### config.mk
export PLATFORM = ihp-sg13g2
export DESIGN_NAME = module_btn_conditioner
export DESIGN_NICKNAME = d
export VERILOG_FILES = /design/src/rtl/btn_cond_pkg.sv /design/src/rtl/btn_cond_channel.sv /design/src/rtl/module_btn_conditioner.sv
export SDC_FILE = /design/constraint.sdc
export NUM_CORES = 1
export LEC_CHECK = 0
export ABC_AREA = 0
export BUFFER_PORTS_ARGS = -buffer_cell sg13g2_buf_2
export CORE_MARGIN = 20
export CORE_UTILIZATION = 57
export DETAILED_ROUTE_END_ITERATION = 6
export PLACE_DENSITY = 0.87
export SLEW_MARGIN = 5
export SYNTH_ARGS = -nofsm -noshare
export SYNTH_HDL_FRONTEND = slang
export SYNTH_SLANG_ARGS = --single-unit
### constraint.sdc
create_clock -name clk_i -period 1.4 [get_ports clk_i]
set_input_delay 0.21 -clock clk_i [delete_from_list [all_inputs] [get_ports clk_i]]
set_output_delay 0.21 -clock clk_i [all_outputs]
set_load 0.05 [all_outputs]
### src/rtl/btn_cond_pkg.sv
// Shared constants for the button conditioner.
// Register map and debounce counter sizing.
package btn_cond_pkg;

  localparam logic ADDR_LEVEL = 1'b0;
  localparam logic ADDR_EVENT = 1'b1;

  function automatic int cnt_width(input int n);
    return ($clog2(n) < 1) ? 1 : $clog2(n);
  endfunction

endpackage

### src/rtl/btn_cond_channel.sv
// One conditioning lane: synchroniser,
// debouncer and edge detector for one input.
module btn_cond_channel
  import btn_cond_pkg::*;
#(
  parameter int SYNC_STAGES = 2,
  parameter int DB_CYCLES   = 100000
) (
  input  logic clk_i,
  input  logic rst_i,
  input  logic i_btn,
  output logic o_level,
  output logic o_rise,
  output logic o_fall
);

  localparam int CW = cnt_width(DB_CYCLES);
  localparam logic [CW-1:0] CMAX = CW'(DB_CYCLES - 1);

  logic [SYNC_STAGES-1:0] r_sync;
  logic [CW-1:0]          r_cnt;
  logic                   r_stable;
  logic                   r_prev;
  logic                   w_s;

  assign w_s = r_sync[SYNC_STAGES-1];

  always_ff @(posedge clk_i or negedge rst_i) begin
    if (!rst_i) begin
      r_sync <= '0;
    end else begin
      r_sync <= {r_sync[SYNC_STAGES-2:0], i_btn};
    end
  end

  // A new level must persist DB_CYCLES cycles before it is accepted
  always_ff @(posedge clk_i or negedge rst_i) begin
    if (!rst_i) begin
      r_stable <= 1'b0;
      r_cnt    <= '0;
    end else if (w_s == r_stable) begin
      r_cnt    <= '0;
    end else if (r_cnt == CMAX) begin
      r_stable <= w_s;
      r_cnt    <= '0;
    end else begin
      r_cnt    <= r_cnt + 1'b1;
    end
  end

  always_ff @(posedge clk_i or negedge rst_i) begin
    if (!rst_i) begin
      r_prev <= 1'b0;
    end else begin
      r_prev <= r_stable;
    end
  end

  assign o_level = r_stable;
  assign o_rise  = r_stable & ~r_prev;
  assign o_fall  = ~r_stable & r_prev;

endmodule

### src/rtl/module_btn_conditioner.sv
// N-channel button conditioner with sticky
// rise-event flags on a small bus slave.
module module_btn_conditioner
  import btn_cond_pkg::*;
#(
  parameter int N_CH        = 5,
  parameter int SYNC_STAGES = 2,
  parameter int DB_CYCLES   = 100000
) (
  input  logic            clk_i,
  input  logic            rst_i,
  input  logic [N_CH-1:0] btn_i,
  output logic [N_CH-1:0] level_o,
  output logic [N_CH-1:0] rise_o,
  output logic [N_CH-1:0] fall_o,
  input  logic            we_i,
  input  logic            addr_i,
  input  logic [31:0]     wdata_i,
  output logic [31:0]     rdata_o,
  output logic            irq_o
);

  logic [N_CH-1:0] r_event;
  logic [N_CH-1:0] w_clr;
  logic            w_unused_wdata;

  for (genvar g = 0; g < N_CH; g++) begin : g_ch
    btn_cond_channel #(
      .SYNC_STAGES(SYNC_STAGES),
      .DB_CYCLES  (DB_CYCLES)
    ) u_ch (
      .clk_i  (clk_i),
      .rst_i  (rst_i),
      .i_btn  (btn_i[g]),
      .o_level(level_o[g]),
      .o_rise (rise_o[g]),
      .o_fall (fall_o[g])
    );
  end

  assign w_unused_wdata = ^wdata_i;

  assign w_clr = (we_i && addr_i == ADDR_EVENT)
               ? wdata_i[N_CH-1:0] : '0;

  // A rise in the same cycle as its clear keeps the flag set
  always_ff @(posedge clk_i or negedge rst_i) begin
    if (!rst_i) begin
      r_event <= '0;
    end else begin
      r_event <= (r_event & ~w_clr) | rise_o;
    end
  end

  assign rdata_o = (addr_i == ADDR_EVENT)
                 ? 32'(r_event) : 32'(level_o);
  assign irq_o   = |r_event;

endmodule

== Word level (Yosys, flattened, before mapping) ==
Index checks and enable logic that the tools add are counted.

* Flip-flop bits (word level): 110
* Bits of input ports: 41

* Multiplexer cells: 12
* Bitwise gates (word level): 28
* Equality and inequality tests: 10
* Reductions and logical operators: 7
* Add/subtract/negate cells: 5

{| class="wikitable"
|+ Operators with widths
! cell !! number
|-
| two-way mux 17 bit || 10
|-
| adder 17 x 1 -> 17 bit (second input constant) || 5
|-
| equality test 17 bit (second input constant) || 5
|-
| inverter 1 bit || 15
|-
| AND 1 bit || 10
|-
| two-way mux 5 bit || 2
|-
| AND reduction 2 bit || 5
|-
| AND 5 bit || 1
|-
| equality test 1 bit || 5
|-
| inverter 5 bit || 1
|-
| bitwise OR 5 bit || 1
|-
| OR reduction 5 bit || 1
|-
| logical AND 1 bit || 1
|}

== Longest topological paths before layout ==
Gate-level depths: netlist of the first run.

* Depth after elaboration: 5
* Mapped depth: 7
* Mapped depth without buffers: 4

== Cells and area by module ==
From an unflattened synthesis of the first run, not the netlist that was laid out.

* Cell total of the unflattened synthesis: 566
* Area, all modules: 10030.0 um2

{| class="wikitable"
|+ By module, submodules not included
! module !! sequential area each (um2) !! area each (um2) !! cells an instance !! instances
|-
| btn_cond_channel || 1028.8 || 1861.6 || 103 || 5
|-
| module_btn_conditioner || 244.9 || 722.1 || 51 || 1
|}

== Worst setup path before layout of the first run ==
Ideal clock, no wire load.

* Kind: register to register
* Start point: register g_ch[0].u_ch.r_cnt[1]
* End point: register g_ch[0].u_ch.r_stable
* Stages on the path, launching flop included: 6
* Path buffers: 1
* Path slack: 0.371 ns
* Clock period less this slack: 1.029 ns
* Arrival time: 0.907 ns
* Path through: dfrbpq_1 and4_1 buf_8 nand2_1 nor4_2 mux2_1

* Word-level cells in the longest chain between the ends: 2

{| class="wikitable"
|+ RTL lines
! what !! line !! source
|-
| start, declared || btn_cond_channel.sv:21 || <nowiki>logic [CW-1:0] r_cnt;</nowiki>
|-
| start signal, assigned || btn_cond_channel.sv:47 || <nowiki>r_cnt <= r_cnt + 1'b1;</nowiki>
|-
| equality test 17 bit || btn_cond_channel.sv:43 || <nowiki>end else if (r_cnt == CMAX) begin</nowiki>
|-
| AND reduction 2 bit (no source line) || -- ||
|-
| end signal, assigned || btn_cond_channel.sv:44 || <nowiki>r_stable <= w_s;</nowiki>
|-
| end, declared || btn_cond_channel.sv:22 || <nowiki>logic r_stable;</nowiki>
|}

Every way passes these cells.
A chain may end at the register's enable or synchronous reset.

== Worst setup path in the final report of the first run ==
* Start point: register g_ch[2].u_ch.r_cnt[0]
* End point: register g_ch[2].u_ch.r_cnt[9]

* Word-level cells in the longest chain between the ends: 3
* Elaborated cells between the ends (all ways): 4

{| class="wikitable"
|+ RTL lines
! what !! line !! source
|-
| start, declared || btn_cond_channel.sv:21 ||
|-
| start signal, assigned || btn_cond_channel.sv:47 ||
|-
| adder 17 x 1 -> 17 bit / equality test 17 bit (equally long branches) || btn_cond_channel.sv:47, btn_cond_channel.sv:43 ||
|-
| two-way mux 17 bit * || btn_cond_channel.sv:43 ||
|-
| two-way mux 17 bit * || btn_cond_channel.sv:41 || <nowiki>end else if (w_s == r_stable) begin</nowiki>
|}

Every way passes the cells marked *; elsewhere a longest branch is shown, timed or not.

==> results of run 1 <==
synthesized netlist by cell type:
library cell,count,share of area (%)
a21o_1,7,0.88
a21oi_1,14,1.3
and2_1,13,1.2
and3_1,2,0.25
and4_1,14,2.0
buf_1,60,4.3
buf_2,13,1.2
buf_4,3,0.43
buf_8,8,1.9
dfrbpq_1,110,53
inv_1,9,0.48
mux2_1,10,1.8
nand2_1,20,1.4
nand2b_1,1,0.089
nand3_1,31,2.8
nand4_1,33,3.5
nor2_1,86,6.2
nor2b_1,13,1.2
nor3_1,7,0.63
nor4_1,14,1.5
nor4_2,2,0.43
o21ai_1,19,1.7
or3_1,12,1.5
or4_1,1,0.14
tielo,1,0.072
xnor2_1,32,4.6
xor2_1,39,5.6
layout make-up:
class / instances / area, um^2
multi-input cells: 370 / 3910
repair buffers: 71 / 629.6
flip-flops and latches: 110 / 5389
clock buffers: 17 / 391.9
inverters: 9 / 48.99
tie cells: 27 / 196.0
fillers: 831 / 6512
clock inverters: 2 / 10.89
path summary, 6_finish.rpt:
kind / depth (start not counted) / start / slack [ns] / endpoint
setup / recovery: 4 / g_ch[2].u_ch.r_cnt[0] / 0.14 / g_ch[2].u_ch.r_cnt[9]
hold reg to reg: 0 / g_ch[3].u_ch.r_sync[0] / 0.19 / g_ch[3].u_ch.r_sync[1]
hold / removal: 1 / rst_i / 0.08 / g_ch[4].u_ch.r_cnt[3]
max in group asynchronous: 3 / rst_i / 0.83 / g_ch[2].u_ch.r_cnt[8]
min in group clk_i: 3 / wdata_i[2] / 0.12 / r_event[2]
setup reg to reg: 4 / g_ch[2].u_ch.r_cnt[0] / 0.14 / g_ch[2].u_ch.r_cnt[9]
per-layer routing:
metal	vias up	part of all wire, %	routed length (um)
Metal1	2023	-	-
Metal2	1737	55	8184
Metal3	94	43	6321
Metal4	2	2.2	331
Metal5	-	0.047	7
sequential cells by signal (all words and copies together) (netlist names):
register,flops
g_ch.u_ch.o_level,5
g_ch.u_ch.r_cnt,85
g_ch.u_ch.r_prev,5
g_ch.u_ch.r_sync,10
r_event,5
worst max-delay path, delay by kind of cell, from the launching register on:
kind	cells	cell delay, ns
AOI/OAI and AO/OA	1	0.31
and+or+nand+nor	3	0.57
DFF	1	0.24
power breakdown:
group	internal (mW)	switching (mW)
Clock	0.867	0.696
Sequential	4.29	0.0318
Combinational	0.0555	0.160
what timing repair did:
item                       in CTS  in global routing
gates resized for setup         0                  0
hold buffers                    5                  0
setup endpoints to repair       0                  0
hold endpoints to repair        5                  0
cell families (layout without fill, tap and decap cells):
group | after synthesis | in the layout | synth area share [%]
xor+xnor | 71 | 71 | 10.16
other cells | 1 | 27 | 0.07157
simple gates | 249 | 249 | 22.78
buf+inv | 93 | 99 | 8.230
compound gates | 40 | 40 | 3.829
flops | 110 | 110 | 53.14
mux | 10 | 10 | 1.789
per-stage QoR:
step	cells	utilization (%)	setup slack [ns]	cell area, um^2	hold slack, ns
6_report	606	61.89	0.1365	10580	0.07697
3_5_place_dp	582	59.06	0.1510	10090	0.1845
5_1_grt	606	61.89	0.01224	10580	0.04625
4_1_cts	606	61.89	0.1406	10580	0.06539
2_1_floorplan	600	-	0.3714	10330	0.1836
3_3_place_gp	582	59.06	0.2217	10090	0.1846
==> results.sh, run 1 <==
export IMPL_run_status="finished with violations"
export IMPL_ir_drop_v=0.007571
export IMPL_yosysSeqAreaShare_pct=53.14
export IMPL_synth_cells=574
export IMPL_final_setup_viol_count=0
export IMPL_via_per_inst=6.363
export IMPL_crit_arrival_ns=1.47
export IMPL_cp_required_ns=1.61
export IMPL_min_path_type="input pin to asynchronous set/reset pin"
export IMPL_leakagePower_nw=462.1
export IMPL_drc=0
export IMPL_grt_max_degree=17
export IMPL_clkSinkCount=110
export IMPL_crit_chain="and4_1 > nand4_1 > o21ai_1 > nor2_1"
export IMPL_cts_setup_buffers=0
export IMPL_cpMaxStageDelayCell="o21ai_1"
export IMPL_synth_warnings=1
export IMPL_crit_fanout=8
export IMPL_dr_pass1_iters=4
export IMPL_die_x_um=173.4
export IMPL_drt_initial_drc_count=152
export IMPL_power_mw=6.098
export IMPL_finalCritPeriodShare_pct=90.25
export IMPL_grt_pass1_vias=3834
export IMPL_slew_violations=0
export IMPL_max_cap_violations=0
export IMPL_avgSynthCellArea_um2=17.67
export IMPL_tightestPinTransition_ns=0.3160
export IMPL_ys_ff_latch=110
export IMPL_slew_headroom_pct=87.40
export IMPL_syn_to_final_growth_pct=4.294
export IMPL_initial_utilization_pct=59.34
export IMPL_rows=34
export IMPL_tritoncts="built"
export IMPL_drv_fanout=1
export IMPL_drive_gt1_share_pct=9.406
export IMPL_fin_skew_ns=0.007100
export IMPL_startpoint_type="register"
export IMPL_final_common_cell="dfrbpq_1"
export IMPL_diodes=0
export IMPL_use_metal2_pct=17.71
export IMPL_clockBufferDepth=2
export IMPL_end_kind="register"
export IMPL_gp_congestion=0.5441
export IMPL_tapCellCount=0
export IMPL_grt_ovfl_total=0
export IMPL_clkTransAtPathRegs_ns=0.04
export IMPL_cts_buffers=17
export IMPL_track_usage_pct=6.813
export IMPL_dp_hpwl_um=11300
export IMPL_grt_pass1_wl_um=24240
export IMPL_io_pin_count=89
export IMPL_port_buffers=34
export IMPL_finalCriticalPeriod_ns=1.263
export IMPL_core_area_um2=17090
export IMPL_clock_latency_ns=0.34
export IMPL_top_usage_layer="Metal2"
export IMPL_grt_antenna_before_repair=0
export IMPL_fmax_mhz=791.5
export IMPL_drt_total_wl_um=14850
export IMPL_mostFrequentLayoutCells="dfrbpq_1 (110), nor2_1 (86), xor2_1 (39)"
export IMPL_tns_ns=0
export IMPL_synth_area_um2=10140
export IMPL_critical_path_max_stage_delay_ns=0.31
export IMPL_use_metal4_pct=0
export IMPL_yosysUniqueCellTypes=27
export IMPL_ant_nets=0
export IMPL_vias=3856
export IMPL_grtUsagemetal3_pct=10.40
export IMPL_rsz0062_at_grt="no"
export IMPL_failed_checks="fanout limit"
export IMPL_dieArea_um2=30060
export IMPL_power_density_nw_per_um2=576.6
export IMPL_chipHeight_um=173.4
export IMPL_cts_root_buf="buf_4"
export IMPL_post_drt_wl_per_cell_um=24.50
export IMPL_fin_nets=647
export IMPL_crit_type="register to register"
export IMPL_finalHoldViolations=0
export IMPL_h_tree_depth=4
No activity file was read; power rests on OpenSTA's default activity.
==> inputs of run 2 (changes only) <==
--- a/config.mk
+++ b/config.mk
@@ -7,7 +7,6 @@
 export LEC_CHECK = 0
 export ABC_AREA = 0
 export BUFFER_PORTS_ARGS = -buffer_cell sg13g2_buf_2
-export CORE_MARGIN = 20
 export CORE_UTILIZATION = 57
 export DETAILED_ROUTE_END_ITERATION = 6
 export PLACE_DENSITY = 0.87
==> results.sh, run 2 (synthesis results as in run 1) <==
export IMPL_power_density_nw_per_um2=575.6
export IMPL_mostFrequentLayoutCells="dfrbpq_1 (110), nor2_1 (86), xor2_1 (39)"
export IMPL_initial_utilization_pct=59.34
export IMPL_fin_ws_ns=0.1618
export IMPL_leakagePower_nw=459.3
export IMPL_crit_arrival_ns=1.45
export IMPL_slew_headroom_pct=86.64
export IMPL_seq_power_share_pct=70.8
export IMPL_via_per_inst=6.260
export IMPL_max_cap_violations=0
export IMPL_cts_setup_buffers=0
export IMPL_io_pin_count=89
export IMPL_tritoncts="built"
export IMPL_min_to="r_event[0]"
export IMPL_drt_initial_drc_count=243
export IMPL_finalHoldViolations=0
export IMPL_wl_metal4_um=302
export IMPL_end_kind="register"
export IMPL_h_tree_depth=4
export IMPL_final_setup_viol_count=0
export IMPL_multi_input_area_um2=3910
export IMPL_ir_drop_v=0.006773
export IMPL_final_fill_count=836
export IMPL_clkSinkCount=110
export IMPL_cp_required_ns=1.61
export IMPL_dr_pass1_iters=4
export IMPL_place_ws_ns=0.1699
export IMPL_r2r_cells=5
export IMPL_final_common_cell="dfrbpq_1"
export IMPL_dp_hpwl_um=10830
export IMPL_port_buffers=34
export IMPL_min_path_type="input pin to register"
export IMPL_place_inst=583
export IMPL_clockPowerShare_pct=25.6
export IMPL_crit_chain="and4_1 > buf_1 > nand4_1 > o21ai_1 > nor2_1"
export IMPL_grt_antenna_before_repair=0
export IMPL_ant_nets=0
export IMPL_grt_pass1_wl_um=24020
export IMPL_finalCriticalPeriod_ns=1.238
export IMPL_hold_depth=3
export IMPL_crit_type="register to register"
export IMPL_power_internal_mw=5.211
export IMPL_grt_pass1_vias=3931
export IMPL_seq_area_um2=5389
export IMPL_switching_share_pct=14.51
export IMPL_crit_fanout=7
export IMPL_utilization_pct=61.98
export IMPL_cts_buffers=17
export IMPL_vias=3800
export IMPL_cts_root_buf="buf_4"
export IMPL_fin_nets=648
export IMPL_grt_max_degree=17
export IMPL_min_from="wdata_i[0]"
export IMPL_run_status="finished with violations"
export IMPL_failed_checks="fanout limit"
export IMPL_rsz0062_at_grt="no"
export IMPL_core_area_um2=17090
export IMPL_fmax_mhz=807.7
export IMPL_chipHeight_um=168.4
export IMPL_wl_metal2_um=8097
export IMPL_grt_ovfl_total=0
export IMPL_largest_reg_flops=85
export IMPL_drv_fanout=1
export IMPL_slew_violations=0
export IMPL_drive_gt1_share_pct=9.555
export IMPL_tapCellCount=0
export IMPL_regMostFlops="g_ch.u_ch.r_cnt"
export IMPL_reg2reg_from="g_ch[3].u_ch.r_cnt[0]"
export IMPL_metal3_wirelength_um=5913
export IMPL_drc=0
export IMPL_gp_congestion=0.5400
export IMPL_combPwrFrac_pct=3.6
export IMPL_design_area_um2=10590
export IMPL_clkTransAtPathRegs_ns=0.04
export IMPL_drt_total_wl_um=14310
export IMPL_r2r_end="g_ch[3].u_ch.r_cnt[9]"
export IMPL_tightestPinTransition_ns=0.3351
export IMPL_die_x_um=168.4
export IMPL_diodes=0
export IMPL_post_drt_wl_per_cell_um=23.58
export IMPL_power_switching_mw=0.8843
export IMPL_dieArea_um2=28350
export IMPL_startpoint_type="register"
export IMPL_rrSetupSlack_ns=0.16
export IMPL_critical_path_max_stage_delay_ns=0.27
export IMPL_tns_ns=0
export IMPL_rows=34
export IMPL_finalNonFillerCells=607
export IMPL_power_mw=6.096
export IMPL_track_usage_pct=7.170
export IMPL_fin_hold_ws_ns=0.1227
export IMPL_place_area_um2=10110
export IMPL_clock_latency_ns=0.34
export IMPL_reg_top3="g_ch.u_ch.r_cnt x85, g_ch.u_ch.r_sync x10"
export IMPL_syn_to_final_growth_pct=4.438
export IMPL_clockBufferDepth=2
export IMPL_cpMaxStageDelayCell="o21ai_1"
export IMPL_finalCritPeriodShare_pct=88.44
export IMPL_fin_skew_ns=0.003012
run 2: worst max-delay path by stage:
| stage | startpoint | end | cells past startpoint |
|---|---|---|---|
| floorplan | g_ch[0].u_ch.r_cnt[1] | g_ch[0].u_ch.o_level | 5 |
| detailed placement | g_ch[2].u_ch.r_cnt[0] | g_ch[2].u_ch.r_cnt[12] | 4 |
| finish | g_ch[3].u_ch.r_cnt[0] | g_ch[3].u_ch.r_cnt[9] | 5 |
| CTS | g_ch[2].u_ch.o_level | rise_o[2] | 2 |
| global route | g_ch[1].u_ch.r_cnt[1] | g_ch[1].u_ch.r_cnt[7] | 4 |
| global placement | g_ch[1].u_ch.r_cnt[0] | g_ch[1].u_ch.r_cnt[9] | 4 |
run 2: repair_timing:
item,in CTS,in global routing
hold buffers,5,0
setup endpoints to repair,0,0
hold endpoints to repair,5,0
resized for setup,0,0
run 2: routing by layer:
metal | vias up | global-route usage (%) | part of all wire, %
Metal3 | 84 | 10.20 | 41
Metal5 | - | 0 | 0
Metal4 | 0 | 0 | 2.1
Metal2 | 1686 | 19.58 | 57
Metal1 | 2030 | - | -
run 2: layout make-up:
cell class | count | area share (%)
clock inverter | 2 | 0.1028
tie | 27 | 1.850
clock buffer | 17 | 3.701
sequential | 110 | 50.88
inverter | 9 | 0.4626
multi-input combinational | 370 | 36.92
timing repair buffer | 72 | 6.082
run 2: power by group through the flow:
stage	Sequential (mW)	Clock (mW)	Combinational (mW)
6_report	4.32	1.56	0.216
5_1_grt	4.32	1.71	0.238
3_5_place_dp	4.36	0	0.206
4_1_cts	4.32	1.60	0.215
3_3_place_gp	4.36	0	0.200
2_1_floorplan	4.36	0	0.156
run 2: worst max-delay path: cells and delay by family, from the launching register on:
| kind | cells | cell delay, ns |
|---|---|---|
| AO/OA/AOI/OAI | 1 | 0.27 |
| flip-flops | 1 | 0.24 |
| AND/OR/NAND/NOR | 3 | 0.47 |
| buffers and inverters | 1 | 0.13 |
==> inputs of run 3 (changes only) <==
--- a/config.mk
+++ b/config.mk
@@ -5,9 +5,9 @@
 export SDC_FILE = /design/constraint.sdc
 export NUM_CORES = 1
 export LEC_CHECK = 0
-export ABC_AREA = 0
 export BUFFER_PORTS_ARGS = -buffer_cell sg13g2_buf_2
 export CORE_UTILIZATION = 57
+export CTS_BUF_LIST = sg13g2_buf_8 sg13g2_buf_16
 export DETAILED_ROUTE_END_ITERATION = 6
 export PLACE_DENSITY = 0.87
 export SLEW_MARGIN = 5
==> results.sh, run 3 (synthesis results as in run 1) <==
export IMPL_tns_ns=0
export IMPL_mostFrequentLayoutCells="dfrbpq_1 (110), nor2_1 (86), xor2_1 (39)"
export IMPL_r2r_cells=4
export IMPL_endpoint="g_ch[4].u_ch.r_cnt[13]"
export IMPL_h_tree_depth=4
export IMPL_largest_reg_flops=85
export IMPL_min_path_type="input pin to register"
export IMPL_fin_nets=648
export IMPL_failed_checks="fanout limit"
export IMPL_power_density_nw_per_um2=647.9
export IMPL_finalCriticalPeriod_ns=1.243
export IMPL_dieArea_um2=28350
export IMPL_vias=3858
export IMPL_grt_pass1_vias=3942
export IMPL_clkSinkCount=110
export IMPL_crit_chain="nand4_1 > or3_1 > or3_1 > a21oi_1"
export IMPL_initial_utilization_pct=59.34
export IMPL_r2r_end="g_ch[4].u_ch.r_cnt[13]"
export IMPL_clkTransAtPathRegs_ns=0.03
export IMPL_drv_fanout=1
export IMPL_fmax_mhz=804.4
export IMPL_place_ws_ns=0.1699
export IMPL_grt_max_degree=17
export IMPL_slew_violations=0
export IMPL_drt_initial_drc_count=265
export IMPL_power_mw=7.094
export IMPL_drive_gt1_share_pct=9.555
export IMPL_track_usage_pct=7.362
export IMPL_clock_latency_ns=0.30
export IMPL_final_setup_viol_count=0
export IMPL_final_common_cell="dfrbpq_1"
export IMPL_final_fill_count=785
export IMPL_max_cap_violations=0
export IMPL_cts_resized=0
export IMPL_dr_pass1_iters=4
export IMPL_syn_to_final_growth_pct=7.962
export IMPL_fin_hold_ws_ns=0.1652
export IMPL_finalCritPeriodShare_pct=88.79
export IMPL_chipHeight_um=168.4
export IMPL_leakagePower_nw=453.7
export IMPL_grt_antenna_before_repair=0
export IMPL_ir_drop_v=0.008791
export IMPL_io_pin_count=89
export IMPL_cts_setup_buffers=0
export IMPL_tapCellCount=0
export IMPL_run_status="finished with violations"
export IMPL_grt_ovfl_total=0
export IMPL_critical_path_max_stage_delay_ns=0.33
export IMPL_slew_headroom_pct=86.97
export IMPL_crit_arrival_ns=1.40
export IMPL_core_area_um2=17090
export IMPL_ant_nets=0
export IMPL_die_x_um=168.4
export IMPL_end_kind="register"
export IMPL_drc=0
export IMPL_crit_type="register to register"
export IMPL_reg2reg_from="g_ch[4].u_ch.r_cnt[0]"
export IMPL_startpoint_type="register"
export IMPL_crit_top_cell="or3_1"
export IMPL_place_area_um2=10110
export IMPL_holdBufCountCts=5
export IMPL_clockBufferDepth=2
export IMPL_gp_congestion=0.5400
export IMPL_rows=34
export IMPL_finalNonFillerCells=607
export IMPL_finalHoldViolations=0
export IMPL_fin_skew_ns=0.009142
export IMPL_diodes=0
export IMPL_crit_fanout=6
export IMPL_cpMaxStageDelayCell="nand4_1"
export IMPL_cp_required_ns=1.55
export IMPL_rsz0062_at_grt="no"
export IMPL_design_area_um2=10950
export IMPL_tritoncts="built"
export IMPL_utilization_pct=64.07
export IMPL_regMostFlops="g_ch.u_ch.r_cnt"
export IMPL_cts_buffers=17
export IMPL_port_buffers=34
export IMPL_reg_top3="g_ch.u_ch.r_cnt x85, g_ch.u_ch.r_sync x10"
export IMPL_post_drt_wl_per_cell_um=24.26
export IMPL_crit_start="g_ch[4].u_ch.r_cnt[0]"
export IMPL_cts_root_buf="buf_8"
export IMPL_fin_ws_ns=0.1569
export IMPL_dp_hpwl_um=10830
export IMPL_rrSetupSlack_ns=0.16
export IMPL_tightestPinTransition_ns=0.3268
export IMPL_place_inst=583
export IMPL_via_per_inst=6.356
export IMPL_grt_pass1_wl_um=24600
export IMPL_drt_total_wl_um=14730
## run 3: cell types whose count changed in the layout (fill, tap and decap cells not counted)
cell    before  now
buf_4        2    1
buf_16       0   16
buf_8       16    1
## run 3: worst min path at each step
stage,startpoint,end,cells past startpoint
after global routing,wdata_i[0],r_event[0],3
after CTS,wdata_i[0],r_event[0],3
after floorplan,g_ch[0].u_ch.r_sync[0],g_ch[0].u_ch.r_sync[1],0
after detailed placement,g_ch[4].u_ch.r_sync[0],g_ch[4].u_ch.r_sync[1],0
after global placement,g_ch[2].u_ch.r_sync[0],g_ch[2].u_ch.r_sync[1],0
final,wdata_i[0],r_event[0],3
## run 3: worst max-delay path: cells and delay by family, from the launching register on
kind / cells / cell delay (ns)
compound gates: 1 / 0.10
flops: 1 / 0.24
simple gates: 3 / 0.76
## run 3: area by class of cell
cell class	count	area, um^2	area share [%]
multi-input combinational	370	3910	35.71
timing repair buffer	72	644.1	5.883
inverter	9	48.99	0.4475
tie	27	196.0	1.790
sequential	110	5389	49.22
clock inverter	2	10.89	0.09944
clock buffer	17	749.3	6.845
## run 3: layer usage
metal   GRT usage [%]  vias up  wire [um]
Metal4              0        2        562
Metal2          20.25     1707       8221
Metal1              -     2031          -
Metal3          10.36      118       5935
Metal5              0        -          6
## run 3: power by group
part | switching, mW | total [mW] | internal [mW]
clock | 0.836 | 2.55 | 1.71
combinational | 0.161 | 0.217 | 0.0558
sequential | 0.0305 | 4.33 | 4.30
total | 1.03 | 7.09 | 6.07
